File: config.mk
export PLATFORM = ihp-sg13g2
export DESIGN_NAME = btle_tx_bit_serializer
export DESIGN_NICKNAME = d
export VERILOG_FILES = /design/src/rtl/btle_tx_bit_serializer_pkg.sv /design/src/rtl/btle_tx_bit_serializer_symbol_tick.sv /design/src/rtl/btle_tx_bit_serializer.sv
export SDC_FILE = /design/constraint.sdc
export NUM_CORES = 1
export LEC_CHECK = 0
export ABC_AREA = 1
export ABC_CLOCK_PERIOD_IN_PS = 3100
export BUFFER_PORTS_ARGS = -buffer_cell sg13g2_buf_2
export CORE_MARGIN = 20
export CORE_UTILIZATION = 40
export DETAILED_ROUTE_END_ITERATION = 7
export SETUP_SLACK_MARGIN = 0.05
export SYNTH_ARGS = -nofsm -noshare
export SYNTH_HDL_FRONTEND = slang
export SYNTH_HIERARCHICAL = 1
export SYNTH_SLANG_ARGS = --single-unit
File: constraint.sdc
create_clock -name clk -period 3.1 [get_ports clk]
set_clock_uncertainty 0.15 [all_clocks]
set_input_delay 0.775 -clock clk [delete_from_list [all_inputs] [get_ports clk]]
set_output_delay 0.775 -clock clk [all_outputs]
set_load 0.02 [all_outputs]
File: src/rtl/btle_tx_bit_serializer_pkg.sv
// Shared types and framing constants for the BLE 1M transmit bit serializer.
// The preamble is chosen so that its last bit on air differs from access address bit 0.
package btle_tx_bit_serializer_pkg;

    typedef enum logic [2:0] {
        ST_IDLE,
        ST_PREAMBLE,
        ST_ACCESS_ADDR,
        ST_HEADER,
        ST_PAYLOAD
    } state_t;

    localparam logic [7:0] PREAMBLE_AA0 = 8'hAA;
    localparam logic [7:0] PREAMBLE_AA1 = 8'h55;

    localparam int PREAMBLE_BITS = 8;
    localparam int AA_BITS       = 32;
    localparam int HEADER_BITS   = 16;
    localparam int HEADER_BYTES  = HEADER_BITS / 8;

    function automatic logic [7:0] preamble_for(input logic aa_bit0);
        return aa_bit0 ? PREAMBLE_AA1 : PREAMBLE_AA0;
    endfunction

endpackage

File: src/rtl/btle_tx_bit_serializer_symbol_tick.sv
// Symbol slot counter: one-cycle tick every SAMPLE_PER_SYMBOL clocks.
// Restarting on an accepted start aligns the slot grid to the packet's first bit.
module btle_symbol_tick #(
    parameter int SAMPLE_PER_SYMBOL = 8
) (
    input  logic clk,
    input  logic rst,
    input  logic restart,
    output logic tick
);
    localparam int CW = (SAMPLE_PER_SYMBOL > 1) ? $clog2(SAMPLE_PER_SYMBOL) : 1;
    localparam logic [CW-1:0] LAST = CW'(SAMPLE_PER_SYMBOL - 1);

    logic [CW-1:0] cnt;

    assign tick = (cnt == LAST);

    always_ff @(posedge clk or posedge rst) begin
        if (rst) begin
            cnt <= '0;
        end else if (restart || tick) begin
            cnt <= '0;
        end else begin
            cnt <= cnt + CW'(1);
        end
    end

endmodule

File: src/rtl/btle_tx_bit_serializer.sv
// BLE 1M transmit bit serializer: preamble, access address, then PDU bytes, LSB first.
// state          | meaning
// ST_IDLE        | waiting for start (busy stays high one cycle after the last bit)
// ST_PREAMBLE    | 8 preamble bits, first one emitted on the accepting edge
// ST_ACCESS_ADDR | 32 access address bits
// ST_HEADER      | first two PDU bytes from the byte buffer
// ST_PAYLOAD     | len payload bytes from the byte buffer
module btle_tx_bit_serializer
    import btle_tx_bit_serializer_pkg::*;
#(
    parameter int SAMPLE_PER_SYMBOL = 8
) (
    input  logic        clk,
    input  logic        rst,
    input  logic        start,
    input  logic [31:0] access_address,
    input  logic [7:0]  byte_in,
    input  logic        byte_in_valid,
    output logic        byte_in_ready,
    output logic        bit_out,
    output logic        bit_out_valid,
    output logic        bit_out_valid_last,
    output logic        busy,
    output logic        underrun
);
    state_t      state;
    logic [31:0] aa_reg;
    logic [4:0]  pos;
    logic [2:0]  bit_idx;
    logic [7:0]  buf_data;
    logic [7:0]  sh_data;
    logic [7:0]  len;
    logic        buf_full;
    logic        sh_valid;
    logic        len_known;
    logic [8:0]  bytes_acc;
    logic [8:0]  bytes_sent;

    logic        tick;
    logic        accept;
    logic        xfer;
    logic        pdu_slot;
    logic        have_bit;
    logic        cur_bit;
    logic        emit;
    logic        byte_done;
    logic        pdu_done;
    logic [8:0]  byte_limit;
    logic [7:0]  pre_start;
    logic [7:0]  pre_reg;

    btle_symbol_tick #(.SAMPLE_PER_SYMBOL(SAMPLE_PER_SYMBOL)) u_tick (
        .clk     (clk),
        .rst     (rst),
        .restart (accept),
        .tick    (tick)
    );

    assign accept        = start && !busy;
    assign byte_limit    = len_known ? 9'(HEADER_BYTES) + {1'b0, len} : 9'(HEADER_BYTES);
    assign byte_in_ready = busy && !buf_full && (bytes_acc < byte_limit);
    assign xfer          = byte_in_valid && byte_in_ready;

    // A byte still sitting in the holding register can be emitted directly after an underrun.
    assign have_bit  = sh_valid || buf_full;
    assign cur_bit   = sh_valid ? sh_data[bit_idx] : buf_data[bit_idx];
    assign pdu_slot  = tick && ((state == ST_HEADER) || (state == ST_PAYLOAD));
    assign emit      = pdu_slot && have_bit;
    assign byte_done = emit && (bit_idx == 3'd7);
    assign pdu_done  = byte_done && ((bytes_sent + 9'd1) == (9'(HEADER_BYTES) + {1'b0, len}));
    assign pre_start = preamble_for(access_address[0]);
    assign pre_reg   = preamble_for(aa_reg[0]);

    always_ff @(posedge clk or posedge rst) begin
        if (rst) begin
            buf_data   <= '0;
            buf_full   <= 1'b0;
            sh_data    <= '0;
            sh_valid   <= 1'b0;
            bit_idx    <= '0;
            len        <= '0;
            len_known  <= 1'b0;
            bytes_acc  <= '0;
            bytes_sent <= '0;
        end else if (accept) begin
            buf_full   <= 1'b0;
            sh_valid   <= 1'b0;
            bit_idx    <= '0;
            len        <= '0;
            len_known  <= 1'b0;
            bytes_acc  <= '0;
            bytes_sent <= '0;
        end else begin
            if (xfer) begin
                buf_data  <= byte_in;
                buf_full  <= 1'b1;
                bytes_acc <= bytes_acc + 9'd1;
                if (bytes_acc == 9'd1) begin
                    len       <= byte_in;
                    len_known <= 1'b1;
                end
            end
            if (emit) begin
                bit_idx <= bit_idx + 3'd1;
                if (!sh_valid) begin
                    sh_data  <= buf_data;
                    sh_valid <= 1'b1;
                    buf_full <= 1'b0;
                end else if (byte_done) begin
                    bytes_sent <= bytes_sent + 9'd1;
                    if (buf_full) begin
                        sh_data  <= buf_data;
                        buf_full <= 1'b0;
                    end else begin
                        sh_valid <= 1'b0;
                    end
                end
            end else if (!sh_valid && buf_full) begin
                sh_data  <= buf_data;
                sh_valid <= 1'b1;
                buf_full <= 1'b0;
            end
        end
    end

    always_ff @(posedge clk or posedge rst) begin
        if (rst) begin
            state              <= ST_IDLE;
            aa_reg             <= '0;
            pos                <= '0;
            bit_out            <= 1'b0;
            bit_out_valid      <= 1'b0;
            bit_out_valid_last <= 1'b0;
            busy               <= 1'b0;
            underrun           <= 1'b0;
        end else begin
            bit_out_valid      <= 1'b0;
            bit_out_valid_last <= 1'b0;
            case (state)
                ST_IDLE: begin
                    if (bit_out_valid_last) begin
                        busy <= 1'b0;
                    end
                    if (accept) begin
                        aa_reg        <= access_address;
                        busy          <= 1'b1;
                        underrun      <= 1'b0;
                        bit_out       <= pre_start[0];
                        bit_out_valid <= 1'b1;
                        pos           <= 5'd1;
                        state         <= ST_PREAMBLE;
                    end
                end
                ST_PREAMBLE: begin
                    if (tick) begin
                        bit_out       <= pre_reg[pos[2:0]];
                        bit_out_valid <= 1'b1;
                        if (pos == 5'(PREAMBLE_BITS - 1)) begin
                            pos   <= '0;
                            state <= ST_ACCESS_ADDR;
                        end else begin
                            pos <= pos + 5'd1;
                        end
                    end
                end
                ST_ACCESS_ADDR: begin
                    if (tick) begin
                        bit_out       <= aa_reg[pos];
                        bit_out_valid <= 1'b1;
                        pos           <= pos + 5'd1;
                        if (pos == 5'(AA_BITS - 1)) begin
                            state <= ST_HEADER;
                        end
                    end
                end
                ST_HEADER, ST_PAYLOAD: begin
                    if (pdu_slot) begin
                        if (have_bit) begin
                            bit_out       <= cur_bit;
                            bit_out_valid <= 1'b1;
                            if (pdu_done) begin
                                bit_out_valid_last <= 1'b1;
                                state              <= ST_IDLE;
                            end else if (byte_done && (bytes_sent == 9'(HEADER_BYTES - 1))) begin
                                state <= ST_PAYLOAD;
                            end
                        end else begin
                            underrun <= 1'b1;
                        end
                    end
                end
                default: state <= ST_IDLE;
            endcase
        end
    end

endmodule

=== Yosys cells after proc, flatten, opt, wreduce, memory -nomap -nowiden ===
Index checks and enable logic that the tools add are counted.

* Output and inout bits: 6
* Flip-flop bits (word level): 96
* Input port bits: 44
* Logic and storage cells: 172

* Bitwise gates (word level): 1
* Add/sub/neg operators: 6
* Magnitude comparators: 4
* Equal/unequal tests: 22
* Reductions and logical operators: 40
* Muxes and demuxes: 81

{| class="wikitable"
|+ Operators by type and width
! cell !! number
|-
| $mux 8 || 9
|-
| $mux 9 || 7
|-
| $mux 1 || 40
|-
| $mux 3 || 12
|-
| $mux 5 || 4
|-
| $add 9x1->9 const B || 2
|-
| $eq 9x1->1 const B || 2
|-
| $reduce_bool 2->1 || 8
|-
| $pmux 5 s3 || 1
|-
| $ne 2x2->1 const B || 7
|-
| $pmux 3 s4 || 1
|-
| $reduce_and 4->1 || 3
|-
| $logic_and 1x1->1 || 10
|-
| $add 2x8->9 const A || 1
|-
| $bmux 1 s3 || 3
|-
| $eq 3x3->1 const B || 3
|-
| $eq 9x9->1 || 1
|-
| $lt 9x9->1 || 1
|-
| $lt 3x4->1 const B || 2
|-
| $reduce_and 2->1 || 4
|-
| $reduce_and 8->1 || 1
|-
| $add 3x1->3 const B || 2
|-
| $eq 3x2->1 const B || 2
|-
| $lt 5x6->1 const B || 1
|-
| 20 further kinds || 27
|}

=== Logic depth before layout (Yosys ltp) ===
Gate-level depths: netlist of run 1.

* Word-level depth: 11
* Gate-level depth with buffers: 19
* Depth with buffers taken out: 16

=== By module ===
The synthesis of run 1 kept the hierarchy.

{| class="wikitable"
|+ Modules (own cells, without submodules)
! module !! seq. area each (um^2) !! times used !! area each (um^2) !! cells an instance
|-
| btle_tx_bit_serializer || 4556.0 || 1 || 9206.0 || 635
|-
| btle_symbol_tick || 147.0 || 1 || 243.1 || 14
|}

=== Least setup slack after synthesis of run 1 ===
OpenSTA, ideal clock, no wires.

* Path type: reg-to-output
* From: reg len[1]
* To: out byte_in_ready
* Cell stages (with the launch flop): 10
* Path buffers: 1
* Slack: 1.068 ns
* Data arrival time: 1.107 ns
* Data required time: 2.175 ns
* Path through: dfrbpq_1 -> buf_8 -> nand2_2 -> nor2b_2 -> nand4_1 -> nand2b_1 -> nor2_1 -> nor2_1 -> nor3_2 -> and2_1

* Cells in the longest elaborated chain, start to end: 4

{| class="wikitable"
|+ RTL lines
! item !! line !! text
|-
| start, declared || btle_tx_bit_serializer.sv:32 || <nowiki>logic [7:0] len;</nowiki>
|-
| start signal, assigned || btle_tx_bit_serializer.sv:99 || <nowiki>len <= byte_in;</nowiki>
|-
| $add 2x8->9 || btle_tx_bit_serializer.sv:60 || <nowiki>assign byte_limit = len_known ? 9'(HEADER_BYTES) + {1'b0, len} : 9'(HEADER_BYTES);</nowiki>
|-
| $mux 9 || btle_tx_bit_serializer.sv:60 ||
|-
| $lt 9x9->1 || btle_tx_bit_serializer.sv:61 || <nowiki>assign byte_in_ready = busy && !buf_full && (bytes_acc < byte_limit);</nowiki>
|-
| $logic_and 1x1->1 || btle_tx_bit_serializer.sv:61 ||
|-
| end, declared || btle_tx_bit_serializer.sv:19 || <nowiki>output logic byte_in_ready,</nowiki>
|}

Every way passes these cells.

=== Final worst setup path of run 1 ===
Same ends and word-level chain as after synthesis.

==> qor.txt, run 1 <==
DETAILED ROUTING
----------------------------------------------------------------------------------
Initial DRC count ...................................................          187
TritonRoute pass-1 iters ............................................            4
Remaining number of nets flagged by the antenna check after routing .            0
Routed length per placed instance ...................................     23.81 µm
Post-route DRC ......................................................            0
Total routed wirelength .............................................     17.43 mm
Via/cell ratio ......................................................        6.120
Total number of vias ................................................         4480

PLACEMENT
----------------------------------------------------------------------------------
Worst Setup Slack post-DPL ..........................................    0.8385 ns
Count of input and output buffers ...................................           49
Routability congestion estimate .....................................       0.4729
HPWL after DPL ......................................................     13.91 mm

TIMING
----------------------------------------------------------------------------------
Share of the clock period used by the worst path after layout .......       82.90%
Slew at the pin with the worst max-slew slack .......................    0.4235 ns
Final setup margin ..................................................    0.5301 ns
Final setup vio count ...............................................            0
Sum of negative setup slack .........................................         0 ns
Count of final hold-check violations ................................            0
Headroom to the max-slew limit ......................................       83.11%
Fin crit period .....................................................     2.570 ns
Number of max-fanout violations in the final report .................            1
Highest achievable clock rate .......................................    389.1 MHz
RSZ-0062 raised after global routing ................................        false
Max Slew Vio Count ..................................................            0

GLOBAL ROUTE
----------------------------------------------------------------------------------
GR Util All Layers ..................................................       6.525%
Vias in the first global route ......................................         4685
Number of antenna violations at the first check in global routing ...            0
Maximum number of pins on one net before global-route repair ........           17
First-pass GRT wire length ..........................................     28.56 mm
Overall overflow remaining after global route .......................            0

YOSYS
----------------------------------------------------------------------------------
Most frequently used flop master after synthesis .................... sg13g2_dfrbpq_1
Top-area cell type share of the netlist area ........................       49.77%
Number of synthesized register bits .................................           96
Area contributors post-synth ........................................ sg13g2_dfrbpq_1, sg13g2_nand2_1, sg13g2_o21ai_1
Sequential element share of the synthesized area ....................       49.77%
Leading post-synthesis cells by instance count ...................... sg13g2_nand2_1, sg13g2_dfrbpq_1, sg13g2_inv_1
Cell type with the largest total area after synthesis ............... sg13g2_dfrbpq_1
Count of synthesis-stage warnings from yosys ........................            4
Most common cell in the synthesized netlist ......................... sg13g2_nand2_1
Net count after synthesis ...........................................          693
Netlist area before placement ....................................... 0.009449 mm²
Netlist cell types ..................................................           33
Avg Inst Size Synth .................................................    14.56 µm²
Gate Count Post-Synth ...............................................          649

STATUS
----------------------------------------------------------------------------------
Status .............................................................. complete, but fails checks
Violations in the final reports ..................................... fanout limit

CLOCK TREE
----------------------------------------------------------------------------------
Hold Buf Count CTS ..................................................            0
Post-CTS repair timing setup buffer count ...........................            0
Post-CTS Resized ....................................................            0
Clock slew at reported path FFs .....................................      0.03 ns
Depth of the CTS H-tree .............................................            4
Root buffer cell .................................................... sg13g2_buf_8
Clock latency on the worst-skew pair ................................      0.30 ns
Number of CTS-inserted buffers ......................................           17
TritonCTS clock tree ................................................         done
Clock tree sinks ....................................................           96
Maximum root-to-sink buffer count ...................................            2

LAYOUT
----------------------------------------------------------------------------------
Flip-flop count of the largest register, all copies and words added .           32
Sequential cell area ................................................ 0.004703 mm²
Fill count ..........................................................         1349
Multi-input logic area .............................................. 0.004012 mm²
NumNets Final .......................................................          778
Ratio of cells with drive above 1 in the final layout ...............       11.20%
Count of inserted antenna diode cells ...............................            0
Synth-to-Final Area Change ..........................................       13.00%

HOLD PATH
----------------------------------------------------------------------------------
Class of the tightest hold or removal check .........................   reg -> reg

PWR
----------------------------------------------------------------------------------
Worst IR drop on VDD ................................................     6.588 mV
Leakage power of the design .........................................     797.9 nW
Cell Pwr Density .................................................... 460.0 mW/mm²
Total Power Consumption .............................................   0.004911 W

FLOORPLAN
----------------------------------------------------------------------------------
DIE HEIGHT ..........................................................     193.7 µm
Die extent in x .....................................................     193.7 µm
Die Area ............................................................  0.03752 mm²
Starting density of the core ........................................       41.86%
Row cnt .............................................................           39
Placeable Area ......................................................  0.02257 mm²
Boundary pin count ..................................................           50
Tapcells ............................................................            0

SETUP PATH
----------------------------------------------------------------------------------
Worst setup SP type .................................................     register
Max FO, Critical Path ...............................................            7
Data arrival time of the critical path ..............................      1.64 ns
Element type at the critical path end ...............................   output pin
Classification of the worst setup path ..............................   reg -> out
Required time of the critical path ..................................      2.17 ns

RUN
----------------------------------------------------------------------------------
Number of violations of the max-capacitance limit ...................            0

[metal layers]
metal   share of wire [%]  wire, µm  GRT usage (%)  up-vias
Metal5                  0         0              0        -
Metal4                1.7       300        0.01199        0
Metal3                 46      8003          10.73       60
Metal2                 52      9122          15.90     2051
Metal1                  -         -              -     2369
[critical path, cell delays in order, from the launching register on]
cell             delay, ns
sg13g2_dfrbpq_1       0.25
sg13g2_nand2_2        0.10
sg13g2_nor2b_2        0.08
sg13g2_nand4_1        0.21
sg13g2_nand2b_1       0.20
sg13g2_nor2_1         0.12
sg13g2_nor2_1         0.07
sg13g2_nor3_2         0.10
sg13g2_and2_1         0.12
sg13g2_buf_2          0.10
[cell usage in the layout, fill, tap and decap left out, types with 15 or more instances in the layout]
master,Yosys,routed
sg13g2_nor2_1,53,53
sg13g2_o21ai_1,72,72
sg13g2_nand2_1,123,123
sg13g2_inv_1,83,83
sg13g2_buf_16,1,16
sg13g2_buf_2,3,50
sg13g2_nor3_1,18,18
sg13g2_mux2_1,15,15
sg13g2_dfrbpq_1,96,96
sg13g2_a21oi_1,47,47
sg13g2_nand3_1,37,37
sg13g2_buf_1,16,40
[where the power goes]
part           switching [W]  internal (W)  total (W)
combinational       0.000756      0.000479    0.00123
sequential          0.000196       0.00235    0.00254
clock               0.000360      0.000772    0.00113
[layout make-up]
class,instances,share of cell area (%)
clock buffer,17,7.018
inverter,85,4.401
multi-input combinational,444,37.57
sequential,96,44.04
timing repair buffer,90,6.967
[final timing paths]
kind                       slack (ns)       endpoint  depth (start not counted)  startpoint
max                              0.53  byte_in_ready                          9      len[1]
max in group asynchronous        1.46     aa_reg[31]                          5         rst
min in group asynchronous        0.59  u_tick/cnt[0]                          2         rst
min reg2reg                      0.14     sh_data[4]                          2  sh_data[4]
max reg2reg                      0.89    buf_data[2]                         13      len[1]
min                              0.14     sh_data[4]                          2  sh_data[4]
[through the flow]
step           cells  hold slack [ns]  area [µm²]  utilization, %
2_1_floorplan    649           0.1158        9449               -
3_3_place_gp     715           0.1294        9928           43.98
3_5_place_dp     715           0.1339        9928           43.98
4_1_cts          732           0.1434       10680           47.30
5_1_grt          732           0.1616       10680           47.30
6_report         732           0.1435       10680           47.30
[logic make-up after synthesis]
logic type / count (synthesis) / synth area share, %
flip-flops: 96 / 49.77
multiplexers: 15 / 2.880
buffers and inverters: 109 / 7.777
XOR/XNOR: 10 / 1.536
AND/OR/NAND/NOR: 285 / 24.69
AO/OA/AOI/OAI: 134 / 13.34
Power figures use the tool's default switching activity.
==> run 2, diff against run 1 <==
--- a/config.mk
+++ b/config.mk
@@ -6,7 +6,7 @@
 export NUM_CORES = 1
 export LEC_CHECK = 0
 export ABC_AREA = 1
-export ABC_CLOCK_PERIOD_IN_PS = 3100
+export ABC_CLOCK_PERIOD_IN_PS = 2200
 export BUFFER_PORTS_ARGS = -buffer_cell sg13g2_buf_2
 export CORE_MARGIN = 20
 export CORE_UTILIZATION = 40
==> constraint.sdc (replaced) <==
create_clock -name clk -period 2.2 [get_ports clk]
set_clock_uncertainty 0.15 [all_clocks]
set_input_delay 0.55 -clock clk [delete_from_list [all_inputs] [get_ports clk]]
set_output_delay 0.55 -clock clk [all_outputs]
set_load 0.02 [all_outputs]
==> qor.txt, run 2 (same netlist as run 1, synthesis figures left out) <==
DETAILED ROUTING
----------------------------------------------------------------------------------
Via/cell ratio ......................................................        6.138
Metal4 wirelength from detailed routing .............................       570 µm
Initial DRC count ...................................................          176
Post-route DRC ......................................................            0
Detail Route Metal3 WL ..............................................     8.175 mm
Detailed-routing wirelength on Metal2 ...............................     9.321 mm
TritonRoute pass-1 iters ............................................            4
Routed length per placed instance ...................................     23.71 µm
Total number of vias ................................................         4677
Total routed wirelength .............................................     18.07 mm
Remaining number of nets flagged by the antenna check after routing .            0

FLOORPLAN
----------------------------------------------------------------------------------
Boundary pin count ..................................................           50
Tapcells ............................................................            0
Starting density of the core ........................................       41.86%
Row cnt .............................................................           39
Die Area ............................................................  0.03752 mm²
Die extent in x .....................................................     193.7 µm
DIE HEIGHT ..........................................................     193.7 µm
Placeable Area ......................................................  0.02257 mm²

LAYOUT
----------------------------------------------------------------------------------
Ratio of cells with drive above 1 in the final layout ...............       12.20%
Fill count ..........................................................         1341
Flip-flop count of the largest register, all copies and words added .           32
Multi-input logic area .............................................. 0.004024 mm²
Count of inserted antenna diode cells ...............................            0
Commonest non-fill, non-tap cell in the layout ...................... sg13g2_nand2_1
Leading cell types in the layout, fill and taps excluded ............ sg13g2_nand2_1, sg13g2_dfrbpq_1, sg13g2_inv_1, sg13g2_o21ai_1, sg13g2_buf_1
Synth-to-Final Area Change ..........................................       15.88%
NumNets Final .......................................................          808
Sequential cell area ................................................ 0.004708 mm²

PWR
----------------------------------------------------------------------------------
Total Power Consumption .............................................   0.007048 W
Worst IR drop on VDD ................................................     7.278 mV
Cell Pwr Density .................................................... 643.6 mW/mm²
Leakage power of the design .........................................     785.0 nW

CLOCK TREE
----------------------------------------------------------------------------------
Clock slew at reported path FFs .....................................      0.03 ns
Hold Buf Count CTS ..................................................            0
TritonCTS clock tree ................................................         done
Depth of the CTS H-tree .............................................            4
Number of CTS-inserted buffers ......................................           17
Clock latency on the worst-skew pair ................................      0.30 ns
Maximum root-to-sink buffer count ...................................            2
Clock tree sinks ....................................................           96
Root buffer cell .................................................... sg13g2_buf_8

PLACEMENT
----------------------------------------------------------------------------------
HPWL after DPL ......................................................     14.21 mm
Routability congestion estimate .....................................       0.4765
Count of input and output buffers ...................................           49

TIMING
----------------------------------------------------------------------------------
Final setup vio count ...............................................            0
Headroom to the max-slew limit ......................................       84.61%
Count of final hold-check violations ................................            0
Number of max-fanout violations in the final report .................            1
Fin crit period .....................................................     2.165 ns
Slew at the pin with the worst max-slew slack .......................    0.3860 ns
Max Slew Vio Count ..................................................            0
Highest achievable clock rate .......................................    461.8 MHz
Share of the clock period used by the worst path after layout .......       98.42%
Tightest hold margin ................................................    0.1443 ns
RSZ-0062 raised after global routing ................................         true

GLOBAL ROUTE
----------------------------------------------------------------------------------
Overall overflow remaining after global route .......................            0
Maximum number of pins on one net before global-route repair ........           17
GR Util All Layers ..................................................       6.644%
Vias in the first global route ......................................         4738
Number of antenna violations at the first check in global routing ...            0
First-pass GRT wire length ..........................................     28.74 mm

SETUP PATH
----------------------------------------------------------------------------------
Most prevalent standard cell on the critical path ................... sg13g2_nand2_1
Buffer and inverter count on the worst path .........................            2
Required time of the critical path ..................................      1.50 ns
Classification of the worst setup path ..............................   reg -> out
Worst setup SP type .................................................     register
Data arrival time of the critical path ..............................      1.47 ns
Slowest cell delay on critical path .................................      0.20 ns
Cell at the slowest stage of the critical path ...................... sg13g2_dfrbpq_2
Cell family with most CP delay ...................................... simple AND/OR/NAND/NOR gates
Sequence of cells on the critical path .............................. nand2_2, nor2b_2, nand3_1, buf_1, nand3_1, nor2b_1, nor2b_1, nand2_1, nand2_1, nand2_1, nand2_1, nand2_2, and2_1, buf_8
Element type at the critical path end ...............................   output pin
Max FO, Critical Path ...............................................            4

STATUS
----------------------------------------------------------------------------------
Violations in the final reports ..................................... fanout limit
Status .............................................................. complete, but fails checks

HOLD PATH
----------------------------------------------------------------------------------
Class of the tightest hold or removal check .........................   reg -> reg

RUN
----------------------------------------------------------------------------------
Number of violations of the max-capacitance limit ...................            0

==> run 2: cell count changes in the layout (fill, tap and decap cells not counted), sizes merged <==
cell / previous run / this run
buf: 107 / 137
==> run 2: per-stage QoR <==
stage | instances | cell area (µm²) | util (%) | setup slack [ns] | TNS, ns
3_3_place_gp | 727 | 10030 | 44.45 | 0.2463 | 0
2_1_floorplan | 649 | 9451 | - | 0.3934 | 0
6_report | 762 | 10950 | 48.51 | 0.03466 | 0
3_5_place_dp | 727 | 10030 | 44.45 | 0.1888 | 0
4_1_cts | 753 | 10880 | 48.20 | 0.06120 | 0
5_1_grt | 762 | 10950 | 48.51 | -0.08506 | -0.08506
==> run 2: report_power, final <==
part	switching, W	internal [W]
registers	0.000276	0.00331
clock network	0.000516	0.00109
logic	0.00111	0.000745
total	0.00190	0.00515
==> run 2: metal layers <==
metal   vias up  GRT usage [%]  part of all wire, %
Metal1     2435              -                    -
Metal2     2135          15.90                   52
Metal4        0         0.3598                  3.2
Metal5        -              0                    0
Metal3      107          10.88                   45
==> run 2: worst reg2reg max path, stage delays in order, from the launching register on <==
cell and delay, ns:
sg13g2_dfrbpq_2 0.20, sg13g2_nand2_2 0.07, sg13g2_nor2b_2 0.08, sg13g2_nand3_1 0.13, sg13g2_buf_1 0.11, sg13g2_nand3_1 0.04
sg13g2_nor2b_1 0.04, sg13g2_nor2b_1 0.06, sg13g2_nand2_1 0.06, sg13g2_nand2_1 0.04, sg13g2_nand2_1 0.05, sg13g2_nand2_1 0.05
sg13g2_nand2_2 0.05, sg13g2_buf_1 0.08, sg13g2_nand3_1 0.06, sg13g2_buf_1 0.18, sg13g2_buf_1 0.19, sg13g2_nor2_1 0.06
sg13g2_a21oi_1 0.07
==> run 2: area by class of cell <==
type | count | area share [%]
sequential | 96 | 43.00
multi-input combinational | 444 | 36.75
timing repair buffer | 120 | 9.097
clock buffer | 17 | 6.843
inverter | 85 | 4.308
==> run 2: path summary, 6_finish.rpt <==
| check | start | to | slack, ns | cells past startpoint |
|---|---|---|---|---|
| worst max-delay path | len[1] | byte_in_ready | 0.03 | 14 |
| worst min-delay path | sh_data[0] | sh_data[0] | 0.14 | 2 |
| worst min register to register | sh_data[0] | sh_data[0] | 0.14 | 2 |
| worst max register to register | len[1] | buf_data[4] | 0.30 | 18 |
| min in group asynchronous | rst | u_tick/cnt[0] | 0.36 | 2 |
| max in group asynchronous | rst | aa_reg[30] | 0.98 | 4 |
==> run 2: what timing repair did <==
item | CTS | global route
resized for setup | 6 | 2
setup endpoints to repair | 1 | 4
pin swaps | 3 | 6
setup buffers | 9 | 9
==> run 3, diff against run 2 <==
==> constraint.sdc (replaced) <==
create_clock -name clk -period 2.2 [get_ports clk]
set_clock_uncertainty 0.15 [all_clocks]
set_input_delay 0.55 -clock clk [delete_from_list [all_inputs] [get_ports clk]]
set_output_delay 0.55 -clock clk [all_outputs]
set_load 0.1 [all_outputs]
==> qor.txt, run 3 (same netlist as run 1, synthesis figures left out) <==
RUN
----------------------------------------------------------------------------------
Number of violations of the max-capacitance limit ...................            0

CLOCK TREE
----------------------------------------------------------------------------------
Clock latency on the worst-skew pair ................................      0.30 ns
Hold Buf Count CTS ..................................................            0
Clock tree sinks ....................................................           96
TritonCTS clock tree ................................................         done
Maximum root-to-sink buffer count ...................................            2
Number of CTS-inserted buffers ......................................           17
Depth of the CTS H-tree .............................................            4
Clock slew at reported path FFs .....................................      0.03 ns
Root buffer cell .................................................... sg13g2_buf_8

HOLD PATH
----------------------------------------------------------------------------------
Worst Min Path Start ................................................     underrun
Number of cells on the worst hold path ..............................            2
Class of the tightest hold or removal check .........................   reg -> reg
End of the worst hold path ..........................................     underrun

PWR
----------------------------------------------------------------------------------
Combinational power share ...........................................        27.6%
Total Power Consumption .............................................   0.007147 W
Clock network power share ...........................................        22.4%
Cell Pwr Density .................................................... 656.1 mW/mm²
Total internal power ................................................   0.005139 W
Net switching power of the design ...................................   0.002007 W
Proportion of power drawn by flip-flops and latches .................        50.1%
Worst IR drop on VDD ................................................     7.931 mV
Switching power as a share of total power ...........................       28.09%
Leakage power of the design .........................................     781.9 nW

PLACEMENT
----------------------------------------------------------------------------------
Count of input and output buffers ...................................           49
HPWL after DPL ......................................................     13.88 mm
Post-placement cell area ............................................ 0.009999 mm²
Routability congestion estimate .....................................       0.4737

TIMING
----------------------------------------------------------------------------------
Final setup vio count ...............................................            0
Highest achievable clock rate .......................................    456.6 MHz
Share of the clock period used by the worst path after layout .......       99.55%
Fin crit period .....................................................     2.190 ns
Sum of negative setup slack .........................................         0 ns
Number of max-fanout violations in the final report .................            1
Count of final hold-check violations ................................            0
Slew at the pin with the worst max-slew slack .......................    0.3495 ns
RSZ-0062 raised after global routing ................................         true
Headroom to the max-slew limit ......................................       86.06%
Max Slew Vio Count ..................................................            0

LAYOUT
----------------------------------------------------------------------------------
NumNets Final .......................................................          797
Ratio of cells with drive above 1 in the final layout ...............       13.18%
Summed area of non-filler cells in the final layout .................  0.01089 mm²
Count of inserted antenna diode cells ...............................            0
Commonest non-fill, non-tap cell in the layout ...................... sg13g2_nand2_1
Flip-flop count of the largest register, all copies and words added .           32
Leading cell types in the layout, fill and taps excluded ............ sg13g2_nand2_1, sg13g2_dfrbpq_1, sg13g2_inv_1, sg13g2_o21ai_1
Synth-to-Final Area Change ..........................................       15.28%
Fill count ..........................................................         1371

SETUP PATH
----------------------------------------------------------------------------------
Worst setup SP type .................................................     register
R2r worst-path depth ................................................           12
Required time of the critical path ..................................      1.50 ns
Slack of the worst reg-to-reg path ..................................      0.22 ns
Data arrival time of the critical path ..............................      1.49 ns
Classification of the worst setup path ..............................   reg -> out
RR Startpoint ....................................................... bytes_sent[0]
Critical register-to-register path endpoint .........................     state[0]
Element type at the critical path end ...............................   output pin
Max FO, Critical Path ...............................................            4

GLOBAL ROUTE
----------------------------------------------------------------------------------
Vias in the first global route ......................................         4649
Number of antenna violations at the first check in global routing ...            0
First-pass GRT wire length ..........................................     28.40 mm
Maximum number of pins on one net before global-route repair ........           17
GR Util All Layers ..................................................       6.570%
Overall overflow remaining after global route .......................            0

DETAILED ROUTING
----------------------------------------------------------------------------------
Total routed wirelength .............................................     17.50 mm
Initial DRC count ...................................................          158
Metal4 wirelength from detailed routing .............................       439 µm
Detailed-routing wirelength on Metal2 ...............................     9.085 mm
Total number of vias ................................................         4553
Routed length per placed instance ...................................     23.30 µm
Detail Route Metal3 WL ..............................................     7.966 mm
Remaining number of nets flagged by the antenna check after routing .            0
Post-route DRC ......................................................            0
TritonRoute pass-1 iters ............................................            4
Via/cell ratio ......................................................        6.063

FLOORPLAN
----------------------------------------------------------------------------------
Placeable Area ......................................................  0.02257 mm²
Starting density of the core ........................................       41.86%
Boundary pin count ..................................................           50
Die extent in x .....................................................     193.7 µm
Die Area ............................................................  0.03752 mm²
Tapcells ............................................................            0
DIE HEIGHT ..........................................................     193.7 µm
Row cnt .............................................................           39

STATUS
----------------------------------------------------------------------------------
Status .............................................................. complete, but fails checks
Violations in the final reports ..................................... fanout limit

run 3: cell types whose count changed in the layout (fill, tap and decap cells not counted), sizes merged:
cell / delta
buf: -11
run 3: worst max path at each step:
stage	startpoint	end	slack [ns]
6_report	len[1]	byte_in_ready	0.01
5_1_grt	len[2]	byte_in_ready	-0.10
4_1_cts	len[1]	byte_in_ready	0.05
3_5_place_dp	len[1]	byte_in_ready	0.14
3_3_place_gp	len[1]	byte_in_ready	0.19
2_1_floorplan	len[1]	byte_in_ready	0.17
run 3: power groups by stage:
stage,registers (W),logic (W),clock network (W)
detailed placement,0.00361,0.00188,0
floorplan,0.00361,0.00141,0
finish,0.00358,0.00197,0.00160
global route,0.00364,0.00221,0.00169
global placement,0.00359,0.00184,0
CTS,0.00358,0.00197,0.00162
run 3: area by class of cell:
cell class / count / area [µm²] / share of cell area (%)
Clock buffer: 17 / 749.3 / 6.879
Inverter: 85 / 471.7 / 4.330
Multi-Input combinational cell: 444 / 4037 / 37.06
Sequential cell: 96 / 4708 / 43.22
Timing Repair Buffer: 109 / 927.2 / 8.511
run 3: worst max-delay path, stage by stage (launching register included):
cell	delay (ns)
sg13g2_dfrbpq_2	0.20
sg13g2_nand2_2	0.07
sg13g2_nor2b_2	0.08
sg13g2_nand3_1	0.14
sg13g2_buf_1	0.11
sg13g2_nand3_1	0.04
sg13g2_nor2b_1	0.03
sg13g2_nor2b_1	0.06
sg13g2_nand2_1	0.06
sg13g2_nand2_1	0.04
sg13g2_nand2_1	0.06
sg13g2_nand2_2	0.04
sg13g2_nand2_2	0.05
sg13g2_and2_1	0.10
sg13g2_buf_8	0.11
run 3: per-layer routing:
metal   share of wire, %  vias up  global-route usage [%]
Metal1                 -     2409                       -
Metal2                52     2062                   16.02
Metal3                46       80                   10.80
Metal5             0.034        -                       0
Metal4               2.5        2                       0
run 3: timing repair:
item                                    CTS  global route
endpoints found under the setup margin    1             1
pin swaps                                 3             0
setup buffers                            12             1
resized for setup                        10             2
run 3: metrics by stage:
step | cells | hold WS, ns | utilization [%] | worst slack (ns)
floorplan | 649 | 0.1158 | - | 0.1699
global placement | 721 | 0.1300 | 44.30 | 0.1940
detailed placement | 721 | 0.1419 | 44.30 | 0.1383
CTS | 750 | 0.1512 | 48.19 | 0.05302
global route | 751 | 0.1635 | 48.26 | -0.1047
finish | 751 | 0.1472 | 48.26 | 0.009916
